===== config.mk =====
export PLATFORM = ihp-sg13g2
export DESIGN_NAME = emu_dt_arbiter
export DESIGN_NICKNAME = d
export VERILOG_FILES = /design/src/rtl/emu_dt_pkg.sv /design/src/rtl/dt_min_tree.sv /design/src/rtl/emu_dt_arbiter.sv
export SDC_FILE = /design/constraint.sdc
export NUM_CORES = 1
export LEC_CHECK = 0
export ABC_CLOCK_PERIOD_IN_PS = 8100
export BUFFER_PORTS_ARGS = -buffer_cell sg13g2_buf_2
export CORE_ASPECT_RATIO = 1.1
export CORE_UTILIZATION = 50
export DETAILED_ROUTE_END_ITERATION = 6
export PLACE_DENSITY = 0.8
export SLEW_MARGIN = 20
export SYNTH_ARGS = -nofsm -noshare
export SYNTH_HDL_FRONTEND = slang
export SYNTH_SLANG_ARGS = --single-unit

===== constraint.sdc =====
create_clock -name clk -period 8.1 [get_ports clk]
set_input_delay 1.215 -clock clk [delete_from_list [all_inputs] [get_ports clk]]
set_output_delay 1.215 -clock clk [all_outputs]
set_load 0.05 [all_outputs]

===== src/rtl/emu_dt_pkg.sv =====
// Shared types and constants for the emulator timestep arbiter.
// dt is a signed fixed-point value with a 2^-46 s LSB (~0.014 ps).
package emu_dt_pkg;

    localparam int DT_WIDTH    = 27;
    localparam int DT_EXPONENT = -46;

    typedef logic signed [DT_WIDTH-1:0] dt_t;

    localparam dt_t DT_MAX = {1'b0, {(DT_WIDTH-1){1'b1}}};

    typedef enum logic [1:0] {
        INIT,
        RUN,
        HOLD,
        DONE
    } state_e;

endpackage


===== src/rtl/dt_min_tree.sv =====
// Registered minimum over N non-negative dt values.
// Requester lanes are combined by a pairwise comparison tree.
module dt_min_tree
    import emu_dt_pkg::*;
#(
    parameter int N = 2
) (
    input  logic                  clk_i,
    input  logic                  rst_ni,
    input  logic [N*DT_WIDTH-1:0] dt_i,
    output dt_t                   min_o
);

    localparam int NP = 1 << $clog2(N);

    dt_t min_d;
    dt_t min_q;

    // Unused leaves are padded with DT_MAX so they never win a comparison.
    function automatic dt_t treeMin(input logic [N*DT_WIDTH-1:0] v);
        dt_t node [2*NP];
        for (int i = 0; i < 2*NP; i++) node[i] = DT_MAX;
        for (int i = 0; i < N; i++) node[NP+i] = dt_t'(v[i*DT_WIDTH +: DT_WIDTH]);
        for (int i = NP-1; i >= 1; i--)
            node[i] = (node[2*i+1] < node[2*i]) ? node[2*i+1] : node[2*i];
        return node[1];
    endfunction

    always_comb min_d = treeMin(dt_i);

    always_ff @(posedge clk_i or negedge rst_ni) begin
        if (!rst_ni) min_q <= '0;
        else         min_q <= min_d;
    end

    assign min_o = min_q;

endmodule


===== src/rtl/emu_dt_arbiter.sv =====
// Timestep arbiter: reduces per-block dt requests to the minimum, grants it and accumulates time.
// Optional stop-time feature (time_limit/done, dt clipping) enabled by macro EMU_DT_TIME_LIMIT_EN.
module emu_dt_arbiter
    import emu_dt_pkg::*;
#(
    parameter int  N_REQ      = 4,
    parameter int  TIME_WIDTH = 64,
    parameter dt_t DT_DEFAULT = 27'd70369
) (
    input  logic                      clk,
    input  logic                      rst_n,
    input  logic [N_REQ*DT_WIDTH-1:0] req_dt,
    input  logic [N_REQ-1:0]          req_vld,
    input  logic                      stall,
`ifdef EMU_DT_TIME_LIMIT_EN
    input  logic [TIME_WIDTH-1:0]     time_limit,
    output logic                      done,
`endif
    output logic [DT_WIDTH-1:0]       dt,
    output logic                      dt_vld,
    output logic [TIME_WIDTH-1:0]     emu_time,
    output logic                      neg_err
);

    localparam int LANES = N_REQ + 1;

    logic [1:0]                  rstSync_q;
    logic                        rstInt_n;
    logic [LANES*DT_WIDTH-1:0]   masked;
    logic                        anyNeg;
    dt_t                         treeMin;
    dt_t                         grant;
    logic                        atLimit;
    logic [TIME_WIDTH:0]         sum;
    logic [TIME_WIDTH-1:0]       emuNext;
    state_e                      state_q;
    dt_t                         dt_q;
    logic                        dtVld_q;
    logic [TIME_WIDTH-1:0]       emuTime_q;
    logic                        negErr_q;

    always_ff @(posedge clk or negedge rst_n) begin
        if (!rst_n) rstSync_q <= '0;
        else        rstSync_q <= {rstSync_q[0], 1'b1};
    end

    assign rstInt_n = rstSync_q[1];

    // The extra lane carries the default dt, which only wins when nobody requests.
    always_comb begin
        masked = '0;
        anyNeg = 1'b0;
        for (int i = 0; i < N_REQ; i++) begin
            if (!req_vld[i]) begin
                masked[i*DT_WIDTH +: DT_WIDTH] = DT_MAX;
            end else if (req_dt[i*DT_WIDTH + DT_WIDTH - 1]) begin
                masked[i*DT_WIDTH +: DT_WIDTH] = '0;
                anyNeg = 1'b1;
            end else begin
                masked[i*DT_WIDTH +: DT_WIDTH] = req_dt[i*DT_WIDTH +: DT_WIDTH];
            end
        end
        masked[N_REQ*DT_WIDTH +: DT_WIDTH] = (|req_vld) ? DT_MAX : DT_DEFAULT;
    end

    dt_min_tree #(
        .N      (LANES)
    ) u_min_tree (
        .clk_i  (clk),
        .rst_ni (rstInt_n),
        .dt_i   (masked),
        .min_o  (treeMin)
    );

    always_comb begin
        sum     = {1'b0, emuTime_q} + {{(TIME_WIDTH+1-DT_WIDTH){1'b0}}, dt_q};
        emuNext = emuTime_q;
        if (dtVld_q) emuNext = sum[TIME_WIDTH] ? '1 : sum[TIME_WIDTH-1:0];
    end

`ifdef EMU_DT_TIME_LIMIT_EN
    logic [TIME_WIDTH-1:0] remain;
    logic                  done_q;

    // Clipping looks at the time after the grant currently on the output has been added.
    always_comb begin
        remain  = (emuNext >= time_limit) ? '0 : time_limit - emuNext;
        grant   = (remain < TIME_WIDTH'(treeMin)) ? dt_t'(remain[DT_WIDTH-1:0]) : treeMin;
        atLimit = (emuNext == time_limit);
    end

    assign done = done_q;
`else
    always_comb begin
        grant   = treeMin;
        atLimit = 1'b0;
    end
`endif

    always_ff @(posedge clk or negedge rstInt_n) begin
        if (!rstInt_n) begin
            state_q   <= INIT;
            dt_q      <= '0;
            dtVld_q   <= 1'b0;
            emuTime_q <= '0;
            negErr_q  <= 1'b0;
`ifdef EMU_DT_TIME_LIMIT_EN
            done_q    <= 1'b0;
`endif
        end else begin
            emuTime_q <= emuNext;
            if (anyNeg) negErr_q <= 1'b1;
            case (state_q)
                INIT: begin
                    state_q <= RUN;
                    dt_q    <= '0;
                    dtVld_q <= 1'b0;
                end
                RUN, HOLD: begin
                    if (atLimit && state_q == RUN) begin
                        state_q <= DONE;
                        dt_q    <= '0;
                        dtVld_q <= 1'b0;
`ifdef EMU_DT_TIME_LIMIT_EN
                        done_q  <= 1'b1;
`endif
                    end else if (stall) begin
                        state_q <= HOLD;
                        dt_q    <= '0;
                        dtVld_q <= 1'b1;
                    end else begin
                        state_q <= RUN;
                        dt_q    <= grant;
                        dtVld_q <= 1'b1;
                    end
                end
                default: begin
                    state_q <= DONE;
                    dt_q    <= '0;
                    dtVld_q <= 1'b0;
                end
            endcase
        end
    end

    assign dt       = dt_q;
    assign dt_vld   = dtVld_q;
    assign emu_time = emuTime_q;
    assign neg_err  = negErr_q;

endmodule


==> metrics.csv, run 1 <==
metric,value,unit
h-tree-depth,5,
die_x,219.6,um
n_tap_cell,0,
synth-seq-cells,122,
hold_path_end,rstSync_q[1]$_DFF_PN0_,
grt_pass1_wl,66.27,mm
cts.path.max_buffers,3,
drive_gt1_share,17.69,%
io-pin-count,208,
synth_nets,1429,
synthFlopType,dfrbpq_1,
ys_top_cells_by_area,"dfrbpq_1, mux2_1, a21oi_1",
final_max_slew_viol_count,0,
whs_path_depth,0,
clockRootBuffer,buf_8,
vias_per_cell,6.613,
multiInputGateArea,0.01104,sq mm
grt_usage,10.57,%
max_freq,0.1931,GHz
register_area,0.005977,sq mm
die_area,0.05226,sq mm
setup_viol,0,
status,finished with violations,
vias,10428,
cts_resized,0,
syn_inst,1314,
nNetsFinal,1688,
vdd_ir_drop_max,2.467,mV
area_growth,14.94,%
hold_start,rstSync_q[0]$_DFF_PN0_,
finalSetupTns,0,ns
synth_common_cells,"nand2_1, dfrbpq_1, a21oi_1",
cts.sink_count,122,
grt_antenna_before_repair,0,
ff2ff_path_depth,14,
crit_top_cell,buf_1,
yosysTopAreaCell,dfrbpq_1,
drc,0,
crit_type,input pin to flop,
clock-skew-final,0.008315,ns
worstPathRequired,8.34,ns
firstDrtPassIters,5,
clk-insertion-delay-late,0.37,ns
synthesis.area,0.01874,sq mm
rsz0062_at_grt,false,
synth_most_common_cell,nand2_1,
hp-class,flop to flop,
grt_pass1_vias,10057,
grt_overflow,0,
syn_area_per_cell,14.26,sq um
violations,max-fanout violations,
cts_setup_buffers,0,
cpPeakStageDelay,0.28,ns
netlist.area_leader.share,31.90,%
cp_cell_sequence,buf_2 > buf_1 > buf_1 > buf_1 > nand2b_1 > a221oi_1 > or4_1 > nor2_1 > a21o_1 > nand2_1 > o21ai_1 > buf_1 > buf_1 > buf_1 > mux2_2 > a22oi_1 > o21ai_1 > nand3_1 > o21ai_1 > a221oi_1 > buf_1 > buf_1 > buf_1 > mux2_1,
rrSetupSlack,5.25,ns
r2r-start,emu_time[0]$_DFFE_PN0P_,
cts_tree,built,
crit_slowest_cell,o21ai_1,
ys_seq_area_share,31.90,%
fin_crit,5.179,ns
max_slew_margin,81.18,%
crit_start,req_dt[80],
die-height,238.0,um
drtIter0Drc,802,
wire_per_inst,26.97,um
grt_max_degree,17,
leakage,1.085,uW
antenna_left,0,
worstPathMaxFanout,8,
finalPower,2614,uW
hpwl,34.26,mm
core_area,0.03683,sq mm
fanout_violations,1,
synth_warnings,1,
setup_ws,2.921,ns
power.density,121.4,mW/mm^2
cts_buffers,49,
fp-row-count,53,
finalHoldViolCount,0,
regToRegEndpoint,emu_time[62]$_DFFE_PN0P_,
n_antenna_cell,0,
crit_arrival,5.41,ns
maxCapViolCount,0,
num-fill-cells,2038,
worstSetupStartpointType,input pin,
clk_pin_slew,0.02,ns
start_util,50.87,%
dp_slack,2.634,ns
critPathCaptureType,flop,
postCtsHoldBufs,0,
tightest_slew,0.4720,ns
io_buffers,206,
yosys.cell_types.count,42,
holdWs,0.1924,ns
gp_congestion,0.5980,
period_share,63.94,%
routed_wl,42.53,mm
[sequential cells by signal (all words and copies together), names as in the netlist]
name and count:
state_q 2, dt 26, neg_err 1, dt_vld 1
rstSync_q 2, u_min_tree.min_o 26, emu_time 64
[worst max-delay path by stage]
| stage | end | slack (ns) |
|---|---|---|
| 3_5_place_dp | u_min_tree.min_o[4]$_DFF_PN0_ | 2.63 |
| 6_report | u_min_tree.min_o[11]$_DFF_PN0_ | 2.92 |
| 4_1_cts | u_min_tree.min_o[11]$_DFF_PN0_ | 3.01 |
| 5_1_grt | u_min_tree.min_o[11]$_DFF_PN0_ | 2.62 |
| 2_1_floorplan | u_min_tree.min_o[22]$_DFF_PN0_ | 4.49 |
| 3_3_place_gp | u_min_tree.min_o[5]$_DFF_PN0_ | 2.87 |
[metal layers]
metal	track usage [%]	share of wire (%)	routed length, um	vias up
Metal5	0	0.068	29	-
Metal2	27.38	52	22180	4786
Metal1	-	-	-	5197
Metal3	15.79	43	18180	438
Metal4	0.2398	5.0	2134	7
[critical path, delay by kind of cell]
| kind | cells | cell delay, ns |
|---|---|---|
| AOI/OAI and AO/OA | 7 | 1.10 |
| buffers and inverters | 10 | 1.97 |
| muxes | 2 | 0.47 |
| and+or+nand+nor | 5 | 0.64 |
[logic make-up (layout without fill, tap and decap cells)]
| kind of cell | count (synthesis) | in the layout | share of synthesized area (%) |
|---|---|---|---|
| AOI/OAI and AO/OA | 338 | 338 | 19.58 |
| xor gates and xnor gates | 76 | 76 | 5.888 |
| buffers and inverters | 156 | 419 | 9.084 |
| DFF | 122 | 122 | 31.90 |
| muxes | 83 | 83 | 8.067 |
| other | 2 | 2 | 0.07748 |
| and+or+nand+nor | 537 | 537 | 25.40 |
[final cells by class]
| class | instances | share of cell area, % |
|---|---|---|
| Sequential cell | 122 | 27.75 |
| Tie cell | 2 | 0.06740 |
| Clock buffer | 49 | 6.985 |
| Multi-Input combinational cell | 1034 | 51.28 |
| Clock inverter | 6 | 0.1517 |
| Timing Repair Buffer | 308 | 12.12 |
| Inverter | 56 | 1.651 |
[power by group]
part | internal (uW) | total (uW) | switching (uW)
Clock | 586 | 813 | 226
Combinational | 284 | 719 | 435
Sequential | 990 | 1080 | 92.9
[cell usage in the layout (no fill, tap or decap), drive strengths merged]
| master | n |
|---|---|
| a21o | 64 |
| a21oi | 121 |
| a221oi | 57 |
| a22oi | 24 |
| and2 | 60 |
| and3 | 10 |
| and4 | 11 |
| buf | 357 |
| dfrbpq | 122 |
| inv | 62 |
| mux2 | 83 |
| nand2 | 141 |
| nand2b | 63 |
| nand3 | 34 |
| nand3b | 7 |
| nand4 | 16 |
| nor2 | 97 |
| nor2b | 30 |
| nor3 | 18 |
| nor4 | 14 |
| o21ai | 72 |
| or2 | 21 |
| or3 | 7 |
| or4 | 8 |
| tiehi | 1 |
| tielo | 1 |
| xnor2 | 34 |
| xor2 | 42 |
[stage by stage]
stage	instances	util, %	cell area (sq um)
floorplan	1314	-	18740
global placement	1522	54.30	20000
detailed placement	1522	54.30	20000
CTS	1577	58.47	21540
global route	1577	58.47	21540
finish	1577	58.47	21540
No activity file was read; power rests on OpenSTA's default activity.
==> run 2, diff against run 1 <==
--- a/config.mk
+++ b/config.mk
@@ -5,7 +5,7 @@
 export SDC_FILE = /design/constraint.sdc
 export NUM_CORES = 1
 export LEC_CHECK = 0
-export ABC_CLOCK_PERIOD_IN_PS = 8100
+export ABC_CLOCK_PERIOD_IN_PS = 4800
 export BUFFER_PORTS_ARGS = -buffer_cell sg13g2_buf_2
 export CORE_ASPECT_RATIO = 1.1
 export CORE_UTILIZATION = 50
==> constraint.sdc (replaced) <==
create_clock -name clk -period 4.8 [get_ports clk]
set_input_delay 0.72 -clock clk [delete_from_list [all_inputs] [get_ports clk]]
set_output_delay 0.72 -clock clk [all_outputs]
set_load 0.05 [all_outputs]
==> metrics.csv, run 2 (synthesized netlist as in run 1, its figures left out) <==
metric,value,unit
status,finished with violations,
violations,max-fanout violations,
die-height,238.0,um
start_util,50.87,%
fp-row-count,53,
drive_gt1_share,18.11,%
power.density,204.1,mW/mm^2
postLayoutCoreUtil,58.67,%
finalSetupTns,0,ns
clk_pin_slew,0.03,ns
tightest_slew,0.5026,ns
fanout_violations,1,
postCtsHoldBufs,0,
crit_type,input pin to flop,
power_switching,1268,uW
drtIter0Drc,991,
cts.sink_count,122,
gp_congestion,0.5756,
n_antenna_cell,0,
vias_per_cell,6.553,
vdd_ir_drop_max,3.243,mV
final_max_slew_viol_count,0,
finalPower,4411,uW
nNetsFinal,1696,
largest_register_ffs,64,
critPathCaptureType,flop,
power_frac_comb,27.4,%
cts_buffers,49,
register_area,0.005977,sq mm
drt-metal2-wl,21.67,mm
grt_antenna_before_repair,0,
cts_resized,0,
setup_viol,0,
area_growth,15.33,%
wire_per_inst,26.92,um
worstPathMaxFanout,8,
clockRootBuffer,buf_8,
h-tree-depth,5,
multiInputGateArea,0.01104,sq mm
maxCapViolCount,0,
worstSetupStartpointType,input pin,
final_cell_mix,"buf_2, nand2_1, dfrbpq_1",
cts_tree,built,
crit_arrival,4.33,ns
grt_pass1_wl,66.33,mm
vias,10386,
die_x,219.6,um
grt_usage,10.52,%
drc,0,
max_freq,0.2446,GHz
p_seq_share,41.5,%
clock-skew-final,0.008956,ns
n_tap_cell,0,
core_area,0.03683,sq mm
grt_pass1_vias,10151,
metal4_length,2.462,mm
p_clk_share,31.1,%
num-fill-cells,1972,
clk-insertion-delay-late,0.36,ns
fin_crit,4.088,ns
antenna_left,0,
max_slew_margin,79.95,%
cts.path.max_buffers,3,
metal3WireLength,18.53,mm
layout_commonest_cell,buf_2,
routed_wl,42.67,mm
finalHoldViolCount,0,
p_int,3141,uW
die_area,0.05226,sq mm
hp-class,flop to flop,
period_share,85.17,%
rsz0062_at_grt,false,
grt_max_degree,17,
hpwl,34.65,mm
leakage,1.098,uW
firstDrtPassIters,5,
io_buffers,206,
grt_overflow,0,
cts_setup_buffers,0,
switching_share,28.76,%
worstPathRequired,5.04,ns
io-pin-count,208,
run 2: final cells by class:
type,instances,share of cell area [%]
Timing Repair Buffer,316,12.41
Sequential cell,122,27.66
Multi-Input combinational cell,1034,51.10
Inverter,56,1.646
Tie cell,2,0.06718
Clock inverter,6,0.1511
Clock buffer,49,6.961
run 2: worst paths after layout:
check                                             start                             to  slack, ns  cells after the start
worst max-delay path                         req_dt[80]  u_min_tree.min_o[6]$_DFF_PN0_       0.71                     22
worst min-delay path             rstSync_q[0]$_DFF_PN0_         rstSync_q[1]$_DFF_PN0_       0.19                      0
worst max register to register  emu_time[0]$_DFFE_PN0P_       emu_time[40]$_DFFE_PN0P_       1.94                     16
worst min register to register   rstSync_q[0]$_DFF_PN0_         rstSync_q[1]$_DFF_PN0_       0.19                      0
max in group asynchronous        rstSync_q[1]$_DFF_PN0_        emu_time[5]$_DFFE_PN0P_       3.45                      4
min in group asynchronous        rstSync_q[1]$_DFF_PN0_       emu_time[35]$_DFFE_PN0P_       0.36                      0
run 2: per-stage QoR:
step / cells / worst slack [ns] / instance area (sq um) / hold WS (ns)
finish: 1585 / 0.7120 / 21610 / 0.1929
global route: 1585 / 0.4251 / 21610 / 0.2001
CTS: 1585 / 0.7646 / 21610 / 0.1919
detailed placement: 1530 / 0.3822 / 20070 / 0.1848
global placement: 1530 / 0.5447 / 20070 / 0.1856
floorplan: 1314 / 1.688 / 18740 / 0.1836
run 2: routing by layer:
layer	up-vias	share of wire, %	track usage [%]
Metal1	5207	-	-
Metal3	434	43	16.24
Metal4	0	5.8	0.4713
Metal2	4745	51	26.38
Metal5	-	0	0
run 2: critical path, cell delays in order:
cell and delay (ns):
buf_2 0.10, buf_1 0.17, buf_1 0.16, buf_2 0.13, nand2b_1 0.10, a221oi_1 0.07
or4_1 0.24, nor2_1 0.13, a21o_1 0.16, nand2_1 0.05, o21ai_1 0.28, buf_1 0.26
buf_1 0.21, buf_1 0.15, mux2_1 0.22, a22oi_1 0.12, nand2_1 0.08, a21oi_1 0.07
a21oi_1 0.08, a221oi_1 0.37, buf_2 0.26, mux2_1 0.19
run 2: power groups by stage:
| stage | Clock (uW) | Combinational [uW] | Sequential, uW |
|---|---|---|---|
| 2_1_floorplan | 0 | 724 | 2040 |
| 4_1_cts | 1380 | 1200 | 1830 |
| 3_3_place_gp | 0 | 1180 | 1830 |
| 5_1_grt | 1440 | 1300 | 1860 |
| 3_5_place_dp | 0 | 1200 | 1840 |
| 6_report | 1370 | 1210 | 1830 |
==> run 3, diff against run 2 <==
--- a/config.mk
+++ b/config.mk
@@ -10,8 +10,9 @@
 export CORE_ASPECT_RATIO = 1.1
 export CORE_UTILIZATION = 50
 export DETAILED_ROUTE_END_ITERATION = 6
-export PLACE_DENSITY = 0.8
+export PLACE_DENSITY = 0.78
 export SLEW_MARGIN = 20
 export SYNTH_ARGS = -nofsm -noshare
 export SYNTH_HDL_FRONTEND = slang
+export SYNTH_HIERARCHICAL = 1
 export SYNTH_SLANG_ARGS = --single-unit
==> metrics.csv, run 3 <==
metric,value,unit
status,finished with violations,
violations,"max-fanout violations, max-slew violations",
crit_start,req_dt[80],
drtIter0Drc,847,
top_layer,Metal4,
finalHoldViolCount,0,
clk_pin_slew,0.02,ns
routed_wl,51.90,mm
antenna_left,0,
worstPathMaxFanout,8,
netlist.area_leader.share,26.28,%
yosysTopAreaCell,dfrbpq_1,
n_tap_cell,0,
io-pin-count,208,
clockRootBuffer,buf_8,
num-fill-cells,2441,
clock-skew-final,0.008082,ns
synthFlopType,dfrbpq_1,
wire_per_inst,23.63,um
cts.sink_count,124,
stdcell_area,0.02683,sq mm
syn_area_per_cell,12.58,sq um
io_buffers,207,
start_util,50.69,%
clk-insertion-delay-late,0.36,ns
metal4_length,2.976,mm
layout_commonest_cell,inv_1,
cpPeakStageDelay,0.31,ns
gp_congestion,0.6096,
synthesis.area,0.02312,sq mm
power_frac_comb,40.7,%
power_switching,1922,uW
drive_gt1_share,15.89,%
maxCapViolCount,0,
synth_most_common_cell,inv_1,
hp-class,flop to flop,
ys_seq_area_share,26.28,%
tightest_slew,2.932,ns
grt_overflow,0,
final_max_slew_viol_count,51,
fp-row-count,59,
nNetsFinal,2309,
fin_crit,4.487,ns
max_freq,0.2229,GHz
rsz0062_at_grt,false,
die_x,240.0,um
cts.path.max_buffers,3,
fanout_violations,1,
firstDrtPassIters,5,
cts_tree,built,
n_antenna_cell,0,
h-tree-depth,5,
max_slew_margin,-16.94,%
core_area,0.04560,sq mm
largest_register_ffs,64,
die-height,260.5,um
grt_usage,10.69,%
grt_pass1_wl,82.35,mm
area_growth,16.07,%
grt_pass1_vias,13177,
die_area,0.06253,sq mm
hpwl,42.35,mm
crit_type,input pin to flop,
crit_arrival,4.72,ns
vias_per_cell,6.240,
worstSetupStartpointType,input pin,
grt_antenna_before_repair,0,
critPathCaptureType,flop,
hold_start,rstSync_q[0]$_DFF_PN0_,
switching_share,34.37,%
p_seq_share,34.7,%
drt-metal2-wl,25.87,mm
leakage,1.348,uW
p_clk_share,24.6,%
vdd_ir_drop_max,5.261,mV
worstPathRequired,5.04,ns
synth_warnings,4,
synth_common_cells,"inv_1, o21ai_1, nand2_1",
crit_slowest_cell,nor4_1,
grt_max_degree,51,
drc,0,
synth-seq-cells,124,
ys_top_cells_by_area,"dfrbpq_1, o21ai_1, inv_1",
finalSetupTns,0,ns
postCtsHoldBufs,0,
period_share,93.48,%
yosys.cell_types.count,38,
vias,13704,
crit_top_cell,o21ai_1,
metal3WireLength,23.06,mm
r2r-start,emu_time[6]$_DFFE_PN0P_,
cts_buffers,49,
syn_inst,1838,
postPlaceCellArea,0.02526,sq mm
final_cell_mix,"inv_1, buf_2, o21ai_1",
p_int,3668,uW
power.density,208.4,mW/mm^2
setup_viol,0,
[run 3: critical path: cells and delay by family]
family                 cells  cell delay [ns]
XOR/XNOR                   1             0.13
buffers and inverters      9             1.16
multiplexers               1             0.28
AND/OR/NAND/NOR            8             1.19
AO/OA/AOI/OAI             10             1.24
[run 3: power by group through the flow]
stage	combinational (uW)	clock, uW	sequential (uW)
after floorplan	1610	0	2140
final	2270	1380	1940
after detailed placement	2210	0	1950
after global routing	2460	1440	1970
after global placement	2160	0	1940
after CTS	2230	1380	1940
[run 3: final timing paths]
kind | slack [ns] | end | cells after the start
max | 0.31 | u_min_tree/min_o[18]$_DFF_PN0_ | 29
min | 0.19 | rstSync_q[1]$_DFF_PN0_ | 0
max reg2reg | 1.84 | emu_time[8]$_DFFE_PN0P_ | 14
min reg2reg | 0.19 | rstSync_q[1]$_DFF_PN0_ | 0
max in group asynchronous | 3.44 | dt[10]$_DFF_PN0_ | 4
min in group asynchronous | 0.41 | emu_time[30]$_DFFE_PN0P_ | 0
[run 3: metal layers]
layer   up-vias  GRT usage, %
Metal5        -             0
Metal4        0        0.4448
Metal3      482         16.70
Metal2     6221         26.67
Metal1     7001             -
[run 3: timing repair]
item,CTS,global route
setup buffers,0,6
hold endpoints to repair,0,0
endpoints found under the setup margin,0,13
resized for setup,0,1
[run 3: logic make-up after synthesis]
family	after synthesis	share of synthesized area (%)
AO/OA/AOI/OAI	490	21.19
XOR/XNOR	79	4.961
buffers and inverters	399	13.08
flip-flops	124	26.28
multiplexers	85	6.766
other	2	0.06279
AND/OR/NAND/NOR	659	27.66
[run 3: final cells by class]
| cell class | instances | area [sq um] | share of cell area, % |
|---|---|---|---|
| Clock buffer | 49 | 1504 | 5.606 |
| Clock inverter | 4 | 21.77 | 0.08115 |
| Inverter | 251 | 1366 | 5.092 |
| Multi-Input combinational cell | 1313 | 14000 | 52.19 |
| Sequential cell | 124 | 6075 | 22.64 |
| Tie cell | 46 | 333.8 | 1.244 |
| Timing Repair Buffer | 409 | 3527 | 13.15 |
[run 3: through the flow]
step / worst slack, ns / utilization (%) / instances / total power, uW / hold WS, ns
3_5_place_dp: -0.01321 / 55.39 / 2137 / 4160 / 0.1894
4_1_cts: 0.3467 / 58.74 / 2190 / 5553 / 0.1959
6_report: 0.3130 / 58.84 / 2196 / 5591 / 0.1947
3_3_place_gp: 0.09184 / 55.39 / 2137 / 4095 / 0.1866
2_1_floorplan: 0.3982 / - / 1882 / 3752 / 0.1836
5_1_grt: 0.002940 / 58.84 / 2196 / 5873 / 0.1985
